**src/rtl/lr35902_oam_dma_if.sv**
```systemverilog
// Bus bundle between the OAM DMA engine and the surrounding video top:
// FF46 register access, source read port and OAM write port.
interface lr35902_oam_dma_if;
  logic [7:0]  reg_din;
  logic        reg_write;
  logic [7:0]  reg_dout;
  logic [15:0] adr_rd;
  logic        rd;
  logic [7:0]  data_in;
  logic [7:0]  adr_wr;
  logic        wr;
  logic [7:0]  data_out;
  logic        active;
  logic        drv_ext;

  modport master (
    input  reg_din, reg_write, data_in,
    output reg_dout, adr_rd, rd, adr_wr, wr, data_out, active, drv_ext
  );

  modport slave (
    output reg_din, reg_write, data_in,
    input  reg_dout, adr_rd, rd, adr_wr, wr, data_out, active, drv_ext
  );
endinterface

```
**src/rtl/lr35902_oam_dma.sv**
```systemverilog
// OAM DMA engine: a write to FF46 copies LEN bytes from a source page into OAM,
// four clocks per byte (three read clocks, one OAM write clock).
module lr35902_oam_dma #(
  parameter int unsigned LEN          = 160,
  parameter int unsigned START_CYCLES = 4
) (
  input logic                 clk,
  input logic                 reset,
  lr35902_oam_dma_if.master   bus
);

  localparam int unsigned CW = $clog2(START_CYCLES + 1);

  typedef enum logic [1:0] {StIdle, StStart, StXfer} state_e;

  state_e         state_q, state_d;
  logic [CW-1:0]  cnt_q, cnt_d;
  logic [7:0]     idx_q, idx_d;
  logic [1:0]     ph_q, ph_d;
  logic [7:0]     base_q, base_d;
  logic [7:0]     data_q, data_d;
  logic           active_q, active_d;
  logic [7:0]     page;

  // Pages E0-FF are the echo of WRAM C0-DF.
  assign page = (base_q >= 8'hE0) ? (base_q - 8'h20) : base_q;

  always_comb begin
    state_d = state_q;
    cnt_d   = cnt_q;
    idx_d   = idx_q;
    ph_d    = ph_q;
    base_d  = base_q;
    data_d  = data_q;
    unique case (state_q)
      StStart: begin
        if (cnt_q == CW'(START_CYCLES)) begin
          state_d = StXfer;
          idx_d   = 8'd0;
          ph_d    = 2'd0;
        end else begin
          cnt_d = cnt_q + 1'b1;
        end
      end
      StXfer: begin
        if (ph_q == 2'd2) data_d = bus.data_in;
        if (ph_q == 2'd3) begin
          if (idx_q == 8'(LEN - 1)) begin
            state_d = StIdle;
          end else begin
            idx_d = idx_q + 8'd1;
            ph_d  = 2'd0;
          end
        end else begin
          ph_d = ph_q + 2'd1;
        end
      end
      default: ;
    endcase
    // A register write restarts from any state, abandoning any byte in flight.
    if (bus.reg_write) begin
      base_d  = bus.reg_din;
      state_d = StStart;
      cnt_d   = '0;
    end
    unique case (state_d)
      StXfer:  active_d = 1'b1;
      StStart: active_d = active_q;
      default: active_d = 1'b0;
    endcase
  end

  always_ff @(posedge clk) begin
    if (reset) begin
      state_q  <= StIdle;
      cnt_q    <= '0;
      idx_q    <= 8'd0;
      ph_q     <= 2'd0;
      base_q   <= 8'd0;
      data_q   <= 8'd0;
      active_q <= 1'b0;
    end else begin
      state_q  <= state_d;
      cnt_q    <= cnt_d;
      idx_q    <= idx_d;
      ph_q     <= ph_d;
      base_q   <= base_d;
      data_q   <= data_d;
      active_q <= active_d;
    end
  end

  assign bus.reg_dout = base_q;
  assign bus.adr_rd   = {page, idx_q};
  assign bus.rd       = (state_q == StXfer) && (ph_q != 2'd3);
  assign bus.wr       = (state_q == StXfer) && (ph_q == 2'd3);
  assign bus.adr_wr   = idx_q;
  assign bus.data_out = data_q;
  assign bus.active   = active_q;
  // VRAM (80-9F) is read internally, so the external pins stay released.
  assign bus.drv_ext  = active_q && (page[7:5] != 3'b100);

endmodule

```
**src/flat_wrapper.sv**
```systemverilog
// flat-port wrapper written by rule: the top's interface ports become plain ports
module lr35902_oam_dma_flat 
#(
  parameter int unsigned LEN          = 160,
  parameter int unsigned START_CYCLES = 4
)
  (clk, reset, bus_reg_din, bus_reg_write, bus_data_in, bus_reg_dout, bus_adr_rd, bus_rd, bus_adr_wr, bus_wr, bus_data_out, bus_active, bus_drv_ext);
  lr35902_oam_dma_if bus_i ();
  input logic clk;
  input logic reset;
  input wire logic [$bits(bus_i.reg_din)-1:0] bus_reg_din;
  input wire logic [$bits(bus_i.reg_write)-1:0] bus_reg_write;
  input wire logic [$bits(bus_i.data_in)-1:0] bus_data_in;
  output wire logic [$bits(bus_i.reg_dout)-1:0] bus_reg_dout;
  output wire logic [$bits(bus_i.adr_rd)-1:0] bus_adr_rd;
  output wire logic [$bits(bus_i.rd)-1:0] bus_rd;
  output wire logic [$bits(bus_i.adr_wr)-1:0] bus_adr_wr;
  output wire logic [$bits(bus_i.wr)-1:0] bus_wr;
  output wire logic [$bits(bus_i.data_out)-1:0] bus_data_out;
  output wire logic [$bits(bus_i.active)-1:0] bus_active;
  output wire logic [$bits(bus_i.drv_ext)-1:0] bus_drv_ext;
  assign bus_i.reg_din = bus_reg_din;
  assign bus_i.reg_write = bus_reg_write;
  assign bus_i.data_in = bus_data_in;
  assign bus_reg_dout = bus_i.reg_dout;
  assign bus_adr_rd = bus_i.adr_rd;
  assign bus_rd = bus_i.rd;
  assign bus_adr_wr = bus_i.adr_wr;
  assign bus_wr = bus_i.wr;
  assign bus_data_out = bus_i.data_out;
  assign bus_active = bus_i.active;
  assign bus_drv_ext = bus_i.drv_ext;
  lr35902_oam_dma #(.LEN(LEN), .START_CYCLES(START_CYCLES)) u_core (.clk(clk), .reset(reset), .bus(bus_i));
endmodule
```
**config.mk**
```make
export PLATFORM = ihp-sg13g2
export DESIGN_NAME = lr35902_oam_dma_flat
export DESIGN_NICKNAME = d
export VERILOG_FILES = /design/src/rtl/lr35902_oam_dma_if.sv /design/src/rtl/lr35902_oam_dma.sv /design/src/flat_wrapper.sv
export SDC_FILE = /design/constraint.sdc
export NUM_CORES = 1
export LEC_CHECK = 0
export BUFFER_PORTS_ARGS = -buffer_cell sg13g2_buf_2
export CAP_MARGIN = 20
export CORE_MARGIN = 25
export CORE_UTILIZATION = 55
export DETAILED_ROUTE_END_ITERATION = 6
export PLACE_DENSITY = 0.86
export SETUP_SLACK_MARGIN = 0.3
export SLEW_MARGIN = 40
export SYNTH_ARGS = -nofsm -noshare
export SYNTH_HDL_FRONTEND = slang
export SYNTH_SLANG_ARGS = --single-unit
```
**constraint.sdc**
```tcl
create_clock -name clk -period 1.5 [get_ports clk]
set_input_delay 0.225 -clock clk [delete_from_list [all_inputs] [get_ports clk]]
set_output_delay 0.225 -clock clk [all_outputs]
set_load 0.05 [all_outputs]
```
==> summary.txt, run 1 <==
Outcome
  – Status: completed

Floorplanning
  – Core ar.: 5340 µm²
  – Tapcell Cnt: 0
  – Row count: 19
  – Die Span Y: 125 µm
  – Die width: 125 µm
  – Initial core utilization: 0.582
  – Die area: 15700 µm²
  – Io pins: 63

STA
  – RSZ-0062 raised after global routing: true
  – Final hold viol count: 0
  – Final period utilization: 0.795
  – Achievable Freq: 838 MHz
  – Slew Viols, Final: 0
  – Worst-margin pin slew: 0.328 ns
  – Max-fanout violation count: 0
  – Max Clock Skew: 0.00636 ns
  – Setup TNS: 0 ns
  – Setup violators final: 0
  – Crit path time final: 1.19 ns
  – Headroom to the max-slew limit: 0.869

Setup path
  – Worst path top cell family by delay: simple AND/OR/NAND/NOR gates
  – Setup crit end kind: flip-flop
  – Worst setup SP type: flip-flop
  – Crit path max-delay cell type: dfrbpq_1
  – Worst EP required: 1.60 ns
  – CP cell instances: and4_1 -> and4_1 -> a21oi_2 -> buf_1 -> mux2_1 -> a21oi_2
  – CP Class: reg -> reg
  – Critical Path Max Stage Delay: 0.25 ns
  – Buf/Inv on CP: 1
  – Critical path arrival: 1.30 ns
  – R2r setup slk: 0.31 ns
  – Max FO, Critical Path: 7

Synth
  – Mux contribution to synthesized area: 0.00584
  – Syn Std Cell Area: 3110 µm²
  – YS warnings: 1
  – FF+latch count, synth: 32
  – Post-synthesis simple-gate area fraction: 0.274
  – Post-synthesis xor/xnor area fraction: 0.00934
  – Most used flip-flop cell after synthesis: dfrbpq_1
  – Avg Inst Size Synth: 15.2 µm²
  – Sequential share of the synthesized area: 0.504
  – Gate Count Post-Synth: 205
  – Complex-gate fraction of the synthesized area: 0.127
  – Post-synthesis cell type count: 30
  – Main combinational cell family by area after synthesis: simple AND/OR/NAND/NOR gates

Finish
  – Area grow syn2layout: 28.2%
  – Commonest non-fill, non-tap cell in the layout: buf_2
  – # nets final: 323
  – Fin cells: 302
  – Most frequent cells in the layout: buf_2, nand2_1, tiehi
  – ANT cells: 0
  – Fraction of layout cells with a size suffix above 1: 0.275

GRT
  – Gr usage total: 0.0582
  – Largest net degree at the start of global routing: 9
  – Antenna violations before repair: 0
  – Vias in the first global route: 1521
  – First-pass GRT wire length: 9720 µm
  – Grt ovf: 0

Clocking
  – CTS root buf: buf_4
  – CTS tree: done
  – CTS max path bufs: 2
  – Total CTS buffers: 9
  – Clk sinks: 32
  – Later-pin clock latency in the skew report: 0.22 ns
  – Hold_buf cts: 0
  – Clock-pin slew on the worst setup and hold paths: 0.04 ns
  – H-tree depth: 3

Place
  – Placed insts: 285
  – RD Place Congestion: 0.537
  – Post-DP HPWL: 5230 µm
  – # port buffers: 62

Min path
  – Worst Hold Class: in -> reg

Routing
  – Starting DRT DRC Count: 96
  – Post-route ant nets: 0
  – Vias: 1600
  – Drt first pass iters: 4
  – DRT Wirelength: 6740 µm
  – # DRC: 0
  – Vias/cell: 5.30
  – Drt wl/cell: 22.3 µm

Power
  – Logic pwr share: 0.067
  – Reg power frac: 0.690
  – Maximum VDD drop: 0.00266 V
  – Sw frac: 0.165
  – Power density cells: 429 nW/µm²
  – Leakage: 0.101 µW
  – Int Power: 1430 µW
  – Final Power: 1710 µW
  – Clock share of power: 0.244
  – Sw power: 282 µW

Run
  – Maxcap violations: 0
-- per-stage QoR --
step | utilization | instance area [µm²] | worst slack, ns | hold slack (ns)
floorplan | - | 3330 | 0.313 | 0.283
global placement | 0.707 | 3780 | 0.363 | 0.286
detailed placement | 0.707 | 3780 | 0.317 | 0.292
CTS | 0.731 | 3910 | 0.309 | 0.164
global route | 0.746 | 3980 | 0.240 | 0.159
finish | 0.746 | 3980 | 0.307 | 0.172
-- worst paths after layout --
| check | endpoint | cells past startpoint | from |
|---|---|---|---|
| setup / recovery | u_core.bus.adr_wr[2]$_SDFFE_PP0P_ | 6 | u_core.bus.adr_wr[4]$_SDFFE_PP0P_ |
| hold / removal | u_core.bus.data_out[0]$_SDFFE_PP0P_ | 3 | bus_data_in[0] |
| setup reg to reg | u_core.bus.adr_wr[2]$_SDFFE_PP0P_ | 6 | u_core.bus.adr_wr[4]$_SDFFE_PP0P_ |
| hold reg to reg | u_core.bus.data_out[1]$_SDFFE_PP0P_ | 2 | u_core.bus.data_out[1]$_SDFFE_PP0P_ |
-- what timing repair did --
item / 4_1_cts / 5_1_grt
hold endpoints to repair: 0 / 0
setup endpoints to repair: 0 / 5
setup buffers: 0 / 8
resized for setup: 0 / 5
-- tightest hold or removal path: cells and delay by family --
kind,cells,cell delay [ns]
buffers and inverters,1,0.06
AO/OA/AOI/OAI,1,0.05
AND/OR/NAND/NOR,1,0.03
-- flip-flops by register name, summed over array words and instances, names as in the netlist --
| signal | count |
|---|---|
| u_core.cnt_q | 3 |
| u_core.ph_q | 2 |
| u_core.state_q | 2 |
| u_core.bus.active | 1 |
| u_core.bus.adr_wr | 8 |
| u_core.bus.reg_dout | 8 |
| u_core.bus.data_out | 8 |
-- synth_stat cells (all sizes together), types with 3 or more instances --
library cell  number  area, µm²
a21o               3       38.1
buf               24        198
a21oi             33        310
inv                8       43.5
nand2b            17        165
nand3              4       36.3
dfrbpq            32       1570
nand4              5       54.4
and4               3       43.5
nor2              16        116
nand2             34        250
nor2b              3       30.8
o21ai              5       45.4
nor3               5       52.6
-- layout make-up --
type | count | area (µm²)
Sequential cell | 32 | 1570
Fill cell | 270 | 1360
Tie cell | 32 | 232
Clock buffer | 9 | 131
Multi-Input combinational cell | 140 | 1300
Inverter | 8 | 43.5
Timing Repair Buffer | 81 | 706
-- kinds of logic after synthesis --
kind of cell | Yosys count
other cells | 1
flops | 32
simple gates | 96
compound gates | 41
mux | 1
xor+xnor | 2
buf+inv | 32
-- power groups by stage --
stage	clock network (µW)	registers [µW]	logic [µW]
after global placement	0	1190	112
after floorplan	0	1210	58.2
after detailed placement	0	1190	113
after global routing	465	1180	124
after CTS	427	1180	113
final	416	1180	114
-- per-layer routing --
metal,global-route usage,wire length (µm),vias up,part of all wire
Metal1,-,-,854,-
Metal2,0.156,3780,722,0.56
Metal3,0.0849,2850,24,0.42
Metal4,0,108,0,0.016
Metal5,0,0,-,0
Note: power is estimated with default switching activity, not from simulation.
==> run 2, diff against run 1 <==
Settings changed: CORE_UTILIZATION 55 to 51, PLACE_DENSITY 0.86 to 0.81.
Clock period 1.5 ns to 1.2 ns, I/O delays scaled along.
==> run 2 against run 1 <==
Net effect: clock skew is 0.0018 ns higher; non-clock buffer count is 21 higher; sequential share of layout area is 4.1 points lower; highest routed layer unchanged; via count is 11% higher; die area is 4.7% higher; worst hold slack worse by 0.040 ns.
==> summary.txt, run 2 (synthesized netlist as in run 1, its figures left out) <==
Power
  – Clock share of power: 0.274 (was 0.244)
  – Leakage: 0.116 µW (was 0.101 µW)
  – Sw power: 389 µW (was 282 µW)
  – Reg power frac: 0.658 (was 0.690)
  – Int Power: 1850 µW (was 1430 µW)
  – Sw frac: 0.173 (was 0.165)
  – Logic pwr share: 0.069 (was 0.067)
  – Maximum VDD drop: 0.00452 V (was 0.00266 V)
  – Power density cells: 498 nW/µm² (was 429 nW/µm²)

Setup path
  – Worst setup SP type: flip-flop (unchanged)
  – Buf/Inv on CP: 2 (was 1)
  – Critical Path Max Stage Delay: 0.20 ns (was 0.25 ns)
  – CP Class: reg -> reg (unchanged)
  – Worst path top cell family by delay: simple AND/OR/NAND/NOR gates (unchanged)
  – Setup crit end kind: flip-flop (unchanged)
  – CP cell instances: buf_1 -> nor2b_2 -> nand2_2 -> a21oi_2 -> buf_1 -> nand4_1 -> a21oi_1 (was and4_1 -> and4_1 -> a21oi_2 -> buf_1 -> mux2_1 -> a21oi_2)
  – Max FO, Critical Path: 6 (was 7)
  – Worst EP required: 1.29 ns (was 1.60 ns)
  – CP most frequent cell: buf_1
  – Crit path max-delay cell type: dfrbpq_2 (was dfrbpq_1)
  – Critical path arrival: 1.23 ns (was 1.30 ns)
  – R2r setup slk: 0.05 ns (was 0.31 ns)

Finish
  – Sequential standard cell area: 1590 µm² (was 1570 µm²)
  – Most frequent cells in the layout: buf_2, buf_1, tiehi (was buf_2, nand2_1, tiehi)
  – Fraction of layout cells with a size suffix above 1: 0.397 (was 0.275)
  – # nets final: 344 (was 323)
  – Multi-input combinational cell area: 1420 µm² (was 1300 µm²)
  – Commonest non-fill, non-tap cell in the layout: buf_2 (unchanged)
  – ANT cells: 0 (unchanged)
  – # fillers: 249 (was 270)
  – Final Util: 0.770 (was 0.746)
  – Area grow syn2layout: 44.8% (was 28.2%)

STA
  – Setup violators final: 0 (unchanged)
  – Achievable Freq: 873 MHz (was 838 MHz)
  – Final period utilization: 0.954 (was 0.795)
  – Setup TNS: 0 ns (unchanged)
  – Final worst slack: 0.0549 ns (was 0.307 ns)
  – Crit path time final: 1.15 ns (was 1.19 ns)
  – Max-fanout violation count: 0 (unchanged)
  – Worst-margin pin slew: 0.188 ns (was 0.328 ns)
  – Slew Viols, Final: 0 (unchanged)
  – Post-Route Hold Slack: 0.133 ns (was 0.172 ns)
  – Max Clock Skew: 0.00815 ns (was 0.00636 ns)
  – Headroom to the max-slew limit: 0.925 (was 0.869)
  – RSZ-0062 raised after global routing: true (unchanged)
  – Final hold viol count: 0 (unchanged)

Floorplanning
  – Row count: 20 (was 19)
  – Core ar.: 5840 µm² (was 5340 µm²)
  – Io pins: 63 (unchanged)
  – Initial core utilization: 0.532 (was 0.582)
  – Die area: 16400 µm² (was 15700 µm²)
  – Die width: 128 µm (was 125 µm)
  – Tapcell Cnt: 0 (unchanged)
  – Die Span Y: 128 µm (was 125 µm)

Clocking
  – CTS root buf: buf_4 (unchanged)
  – Clk sinks: 32 (unchanged)
  – Total CTS buffers: 9 (unchanged)
  – CTS max path bufs: 2 (unchanged)
  – Clock-pin slew on the worst setup and hold paths: 0.04 ns (about the same)
  – CTS tree: done (unchanged)
  – H-tree depth: 3 (unchanged)
  – Later-pin clock latency in the skew report: 0.22 ns (about the same)

GRT
  – First-pass GRT wire length: 11000 µm (was 9720 µm)
  – Largest net degree at the start of global routing: 9 (unchanged)
  – Vias in the first global route: 1613 (was 1521)
  – Gr usage total: 0.0618 (was 0.0582)
  – Antenna violations before repair: 0 (unchanged)
  – Grt ovf: 0 (unchanged)

Place
  – # port buffers: 62 (unchanged)
  – Post-DP HPWL: 5530 µm (was 5230 µm)
  – RD Place Congestion: 0.537 (about the same)
  – Setup WS pre-CTS: 0.0383 ns (was 0.317 ns)

Routing
  – Vias: 1775 (was 1600)
  – Drt wl/cell: 24.3 µm (was 22.3 µm)
  – # DRC: 0 (unchanged)
  – Vias/cell: 5.38 (was 5.30)
  – Drt first pass iters: 4 (unchanged)
  – Starting DRT DRC Count: 150 (was 96)
  – Post-route ant nets: 0 (unchanged)
  – DRT Wirelength: 8030 µm (was 6740 µm)

Outcome
  – Status: completed (unchanged)

Run
  – Maxcap violations: 0 (unchanged)

Min path
  – Worst Hold Class: in -> reg (unchanged)
-- run 2: tightest hold or removal path: cells and delay by family --
kind | cells | cell delay (ns)
buffers and inverters | 1 | 0.06
AND/OR/NAND/NOR | 1 | 0.04
AO/OA/AOI/OAI | 1 | 0.05
-- run 2: worst paths after layout --
check	start	end	depth (start not counted)
worst max register to register	u_core.state_q[1]$_SDFF_PP0_	u_core.bus.adr_wr[6]$_SDFFE_PP0P_	7
worst min-delay path	bus_reg_din[7]	u_core.bus.reg_dout[7]$_SDFFE_PP0P_	3
worst min register to register	u_core.bus.data_out[6]$_SDFFE_PP0P_	u_core.bus.data_out[6]$_SDFFE_PP0P_	2
worst max-delay path	u_core.state_q[1]$_SDFF_PP0_	u_core.bus.adr_wr[6]$_SDFFE_PP0P_	7
-- run 2: repair_timing --
item / in CTS / in global routing
pin swaps: 17 / 12
resized for setup: 37 / 25
setup endpoints to repair: 27 / 32
hold buffers: 0 / 0
setup buffers: 11 / 12
-- run 2: power by group through the flow --
stage                     clock (µW)  sequential [µW]  combinational (µW)
after floorplan                    0             1510                73.4
final                            614             1480                 154
after detailed placement           0             1490                 146
after global routing             672             1480                 166
after CTS                        616             1470                 148
after global placement             0             1490                 144
-- run 2: metrics by stage --
stage,power (µW),cell area (µm²),cells
finish,2240,4500,330
global route,2310,4500,330
CTS,2240,4280,318
detailed placement,1630,3840,291
global placement,1630,3840,291
floorplan,1580,3350,236
-- run 2: layout make-up --
type	instances	share of cell area
Multi-Input combinational cell	140	0.314
Timing Repair Buffer	102	0.231
Sequential cell	32	0.353
Clock buffer	16	0.0403
Tie cell	32	0.0516
Inverter	8	0.0101
-- run 2: routing by layer --
| layer | share of wire | wire [µm] | global-route usage |
|---|---|---|---|
| Metal2 | 0.58 | 4700 | 0.175 |
| Metal3 | 0.37 | 2970 | 0.0833 |
| Metal4 | 0.045 | 360 | 0 |
| Metal5 | 0 | 0 | 0 |
==> run 3, diff against run 2 <==
Settings changed: SETUP_SLACK_MARGIN 0.3 to not set.
==> run 3 against run 2 <==
Net effect: critical path type is now reg -> out; clock skew fell by 0.0040 ns; die area did not move; flip-flop and latch count did not move; largest power group unchanged; cell count fell by 9.1%.
==> summary.txt, run 3 (synthesized netlist as in run 1, its figures left out) <==
GRT
  – Metal3 Use GR: 0.0853 (was 0.0833)
  – Grt ovf: 0 (unchanged)
  – Metal4 Resource Use GR: 0 (unchanged)
  – Gr usage total: 0.0557 (was 0.0618)
  – Antenna violations before repair: 0 (unchanged)
  – Vias in the first global route: 1541 (was 1613)
  – Largest net degree at the start of global routing: 9 (unchanged)
  – First-pass GRT wire length: 9730 µm (was 11000 µm)
  – Global Route Metal2 Usage: 0.144 (was 0.175)
  – Busiest grt layer: Metal2 (unchanged)

Finish
  – Commonest non-fill, non-tap cell in the layout: buf_2 (unchanged)
  – Area grow syn2layout: 27.2% (was 44.8%)
  – # nets final: 321 (was 344)
  – Fraction of layout cells with a size suffix above 1: 0.267 (was 0.397)
  – ANT cells: 0 (unchanged)
  – Final Cell Area: 3950 µm² (was 4500 µm²)
  – Most frequent cells in the layout: buf_2, nand2_1, dfrbpq_1, tiehi, a21oi_1 (was buf_2, buf_1, tiehi)

Setup path
  – Worst reg2reg endpoint: u_core.bus.adr_wr[2]$_SDFFE_PP0P_ (was u_core.bus.adr_wr[6]$_SDFFE_PP0P_)
  – Max FO, Critical Path: 6 (unchanged)
  – R2r setup slk: 0.09 ns (was 0.05 ns)
  – Critical path arrival: 0.94 ns (was 1.23 ns)
  – Crit path launch: u_core.state_q[1]$_SDFF_PP0_ (unchanged)
  – Setup crit end kind: primary output (was flip-flop)
  – Worst EP required: 1.02 ns (was 1.29 ns)
  – Reg2Reg Depth: 5 (was 7)
  – CP Class: reg -> out (was reg -> reg)
  – Crit Reg-Reg Startpoint: u_core.cnt_q[1]$_SDFFE_PP0P_ (was u_core.state_q[1]$_SDFF_PP0_)
  – Worst setup SP type: flip-flop (unchanged)

Clocking
  – CTS tree: done (unchanged)
  – Total CTS buffers: 9 (unchanged)
  – CTS max path bufs: 2 (unchanged)
  – Clk sinks: 32 (unchanged)
  – Clock-pin slew on the worst setup and hold paths: 0.04 ns (about the same)
  – Post-CTS Repair Setup Buffers: 1 (was 11)
  – Hold_buf cts: 0 (unchanged)
  – H-tree depth: 3 (unchanged)
  – Later-pin clock latency in the skew report: 0.22 ns (about the same)
  – CTS root buf: buf_4 (unchanged)
  – Resize count post-CTS: 0 (was 37)

Power
  – Logic pwr share: 0.067 (was 0.069)
  – Clock share of power: 0.239 (was 0.274)
  – Maximum VDD drop: 0.00517 V (was 0.00452 V)
  – Reg power frac: 0.694 (was 0.658)
  – Sw frac: 0.160 (was 0.173)
  – Sw power: 339 µW (was 389 µW)
  – Power density cells: 537 nW/µm² (was 498 nW/µm²)
  – Int Power: 1780 µW (was 1850 µW)
  – Final Power: 2120 µW (was 2240 µW)
  – Leakage: 0.136 µW (was 0.116 µW)

Outcome
  – Status: completed (unchanged)

Floorplanning
  – Die width: 128 µm (unchanged)
  – Initial core utilization: 0.532 (unchanged)
  – Die area: 16400 µm² (unchanged)
  – Io pins: 63 (unchanged)
  – Core ar.: 5840 µm² (unchanged)
  – Die Span Y: 128 µm (unchanged)
  – Tapcell Cnt: 0 (unchanged)
  – Row count: 20 (unchanged)

STA
  – Headroom to the max-slew limit: 0.893 (was 0.925)
  – Post-Route Hold Slack: 0.125 ns (was 0.133 ns)
  – Max-fanout violation count: 0 (unchanged)
  – Worst-margin pin slew: 0.269 ns (was 0.188 ns)
  – Final hold viol count: 0 (unchanged)
  – Crit path time final: 1.12 ns (was 1.15 ns)
  – Slew Viols, Final: 0 (unchanged)
  – Setup violators final: 0 (unchanged)
  – Final period utilization: 0.935 (was 0.954)
  – Max Clock Skew: 0.00419 ns (was 0.00815 ns)
  – Achievable Freq: 891 MHz (was 873 MHz)

Routing
  – Starting DRT DRC Count: 63 (was 150)
  – # DRC: 0 (unchanged)
  – Post-route ant nets: 0 (unchanged)
  – DRT Wirelength: 6370 µm (was 8030 µm)
  – Vias/cell: 5.00 (was 5.38)
  – Drt wl/cell: 21.2 µm (was 24.3 µm)
  – Drt first pass iters: 4 (unchanged)
  – Vias: 1501 (was 1775)

Min path
  – Hold depth: 2 (was 3)
  – Worst Hold End: u_core.bus.adr_wr[2]$_SDFFE_PP0P_ (was u_core.bus.reg_dout[7]$_SDFFE_PP0P_)
  – Worst Hold Launch: reset (was bus_reg_din[7])
  – Worst Hold Class: in -> reg (unchanged)

Place
  – RD Place Congestion: 0.545 (was 0.537)
  – # port buffers: 62 (unchanged)
  – Post-DP HPWL: 5160 µm (was 5530 µm)
  – Placed cell area: 3800 µm² (was 3840 µm²)

Run
  – Maxcap violations: 0 (unchanged)
==> run 3: cell types whose count changed in the layout (fill, tap and decap cells not counted), moves of 6 or more <==
cell      before  now
nand2_1       25   33
buf_8          9    0
buf_1         35   16
dfrbpq_2      12    0
a21oi_1       17   31
nand2_2        9    1
a21oi_2       16    2
dfrbpq_1      20   32
buf_4         15    9
==> run 3: power by group through the flow <==
stage	Sequential [µW]	Clock [µW]	Combinational, µW
after floorplan	1510	0	72.7
after global placement	1490	0	140
after detailed placement	1490	0	143
after CTS	1470	528	143
after global routing	1470	576	155
final	1470	507	142
==> run 3: worst max path at each step <==
stage	to	slack, ns	cells after the start
3_5_place_dp	u_core.bus.adr_wr[2]$_SDFFE_PP0P_	0.10	5
5_1_grt	bus_rd	-0.0005	4
4_1_cts	bus_wr	0.07	4
6_report	bus_wr	0.08	4
3_3_place_gp	u_core.bus.adr_wr[2]$_SDFFE_PP0P_	0.13	5
2_1_floorplan	u_core.bus.adr_wr[2]$_SDFFE_PP0P_	0.01	6
==> run 3: worst max-delay path, stage by stage, from the launching register on <==
cell and delay [ns]:
dfrbpq_1 0.22, nor2b_2 0.17, nand2_2 0.10, inv_1 0.07, buf_2 0.16
==> run 3: area by class of cell <==
type	count	area, µm²
multi-input combinational	140	1290
sequential	32	1570
inverter	8	43.5
fill	303	1890
timing repair buffer	79	688
tie	32	232
clock buffer	9	131
==> run 3: per-layer routing <==
metal,part of all wire,routed length [µm],vias up
Metal1,-,-,852
Metal2,0.58,3700,631
Metal3,0.41,2580,18
Metal4,0.014,86,0
Metal5,0,0,-
==> run 3: stage by stage <==
| step | std cells | util | TNS [ns] | setup slack [ns] |
|---|---|---|---|---|
| CTS | 298 | 0.674 | 0 | 0.0674 |
| detailed placement | 288 | 0.651 | 0 | 0.104 |
| global route | 300 | 0.677 | -0.000518 | -0.000518 |
| floorplan | 236 | - | 0 | 0.0135 |
| finish | 300 | 0.677 | 0 | 0.0778 |
| global placement | 288 | 0.651 | 0 | 0.130 |
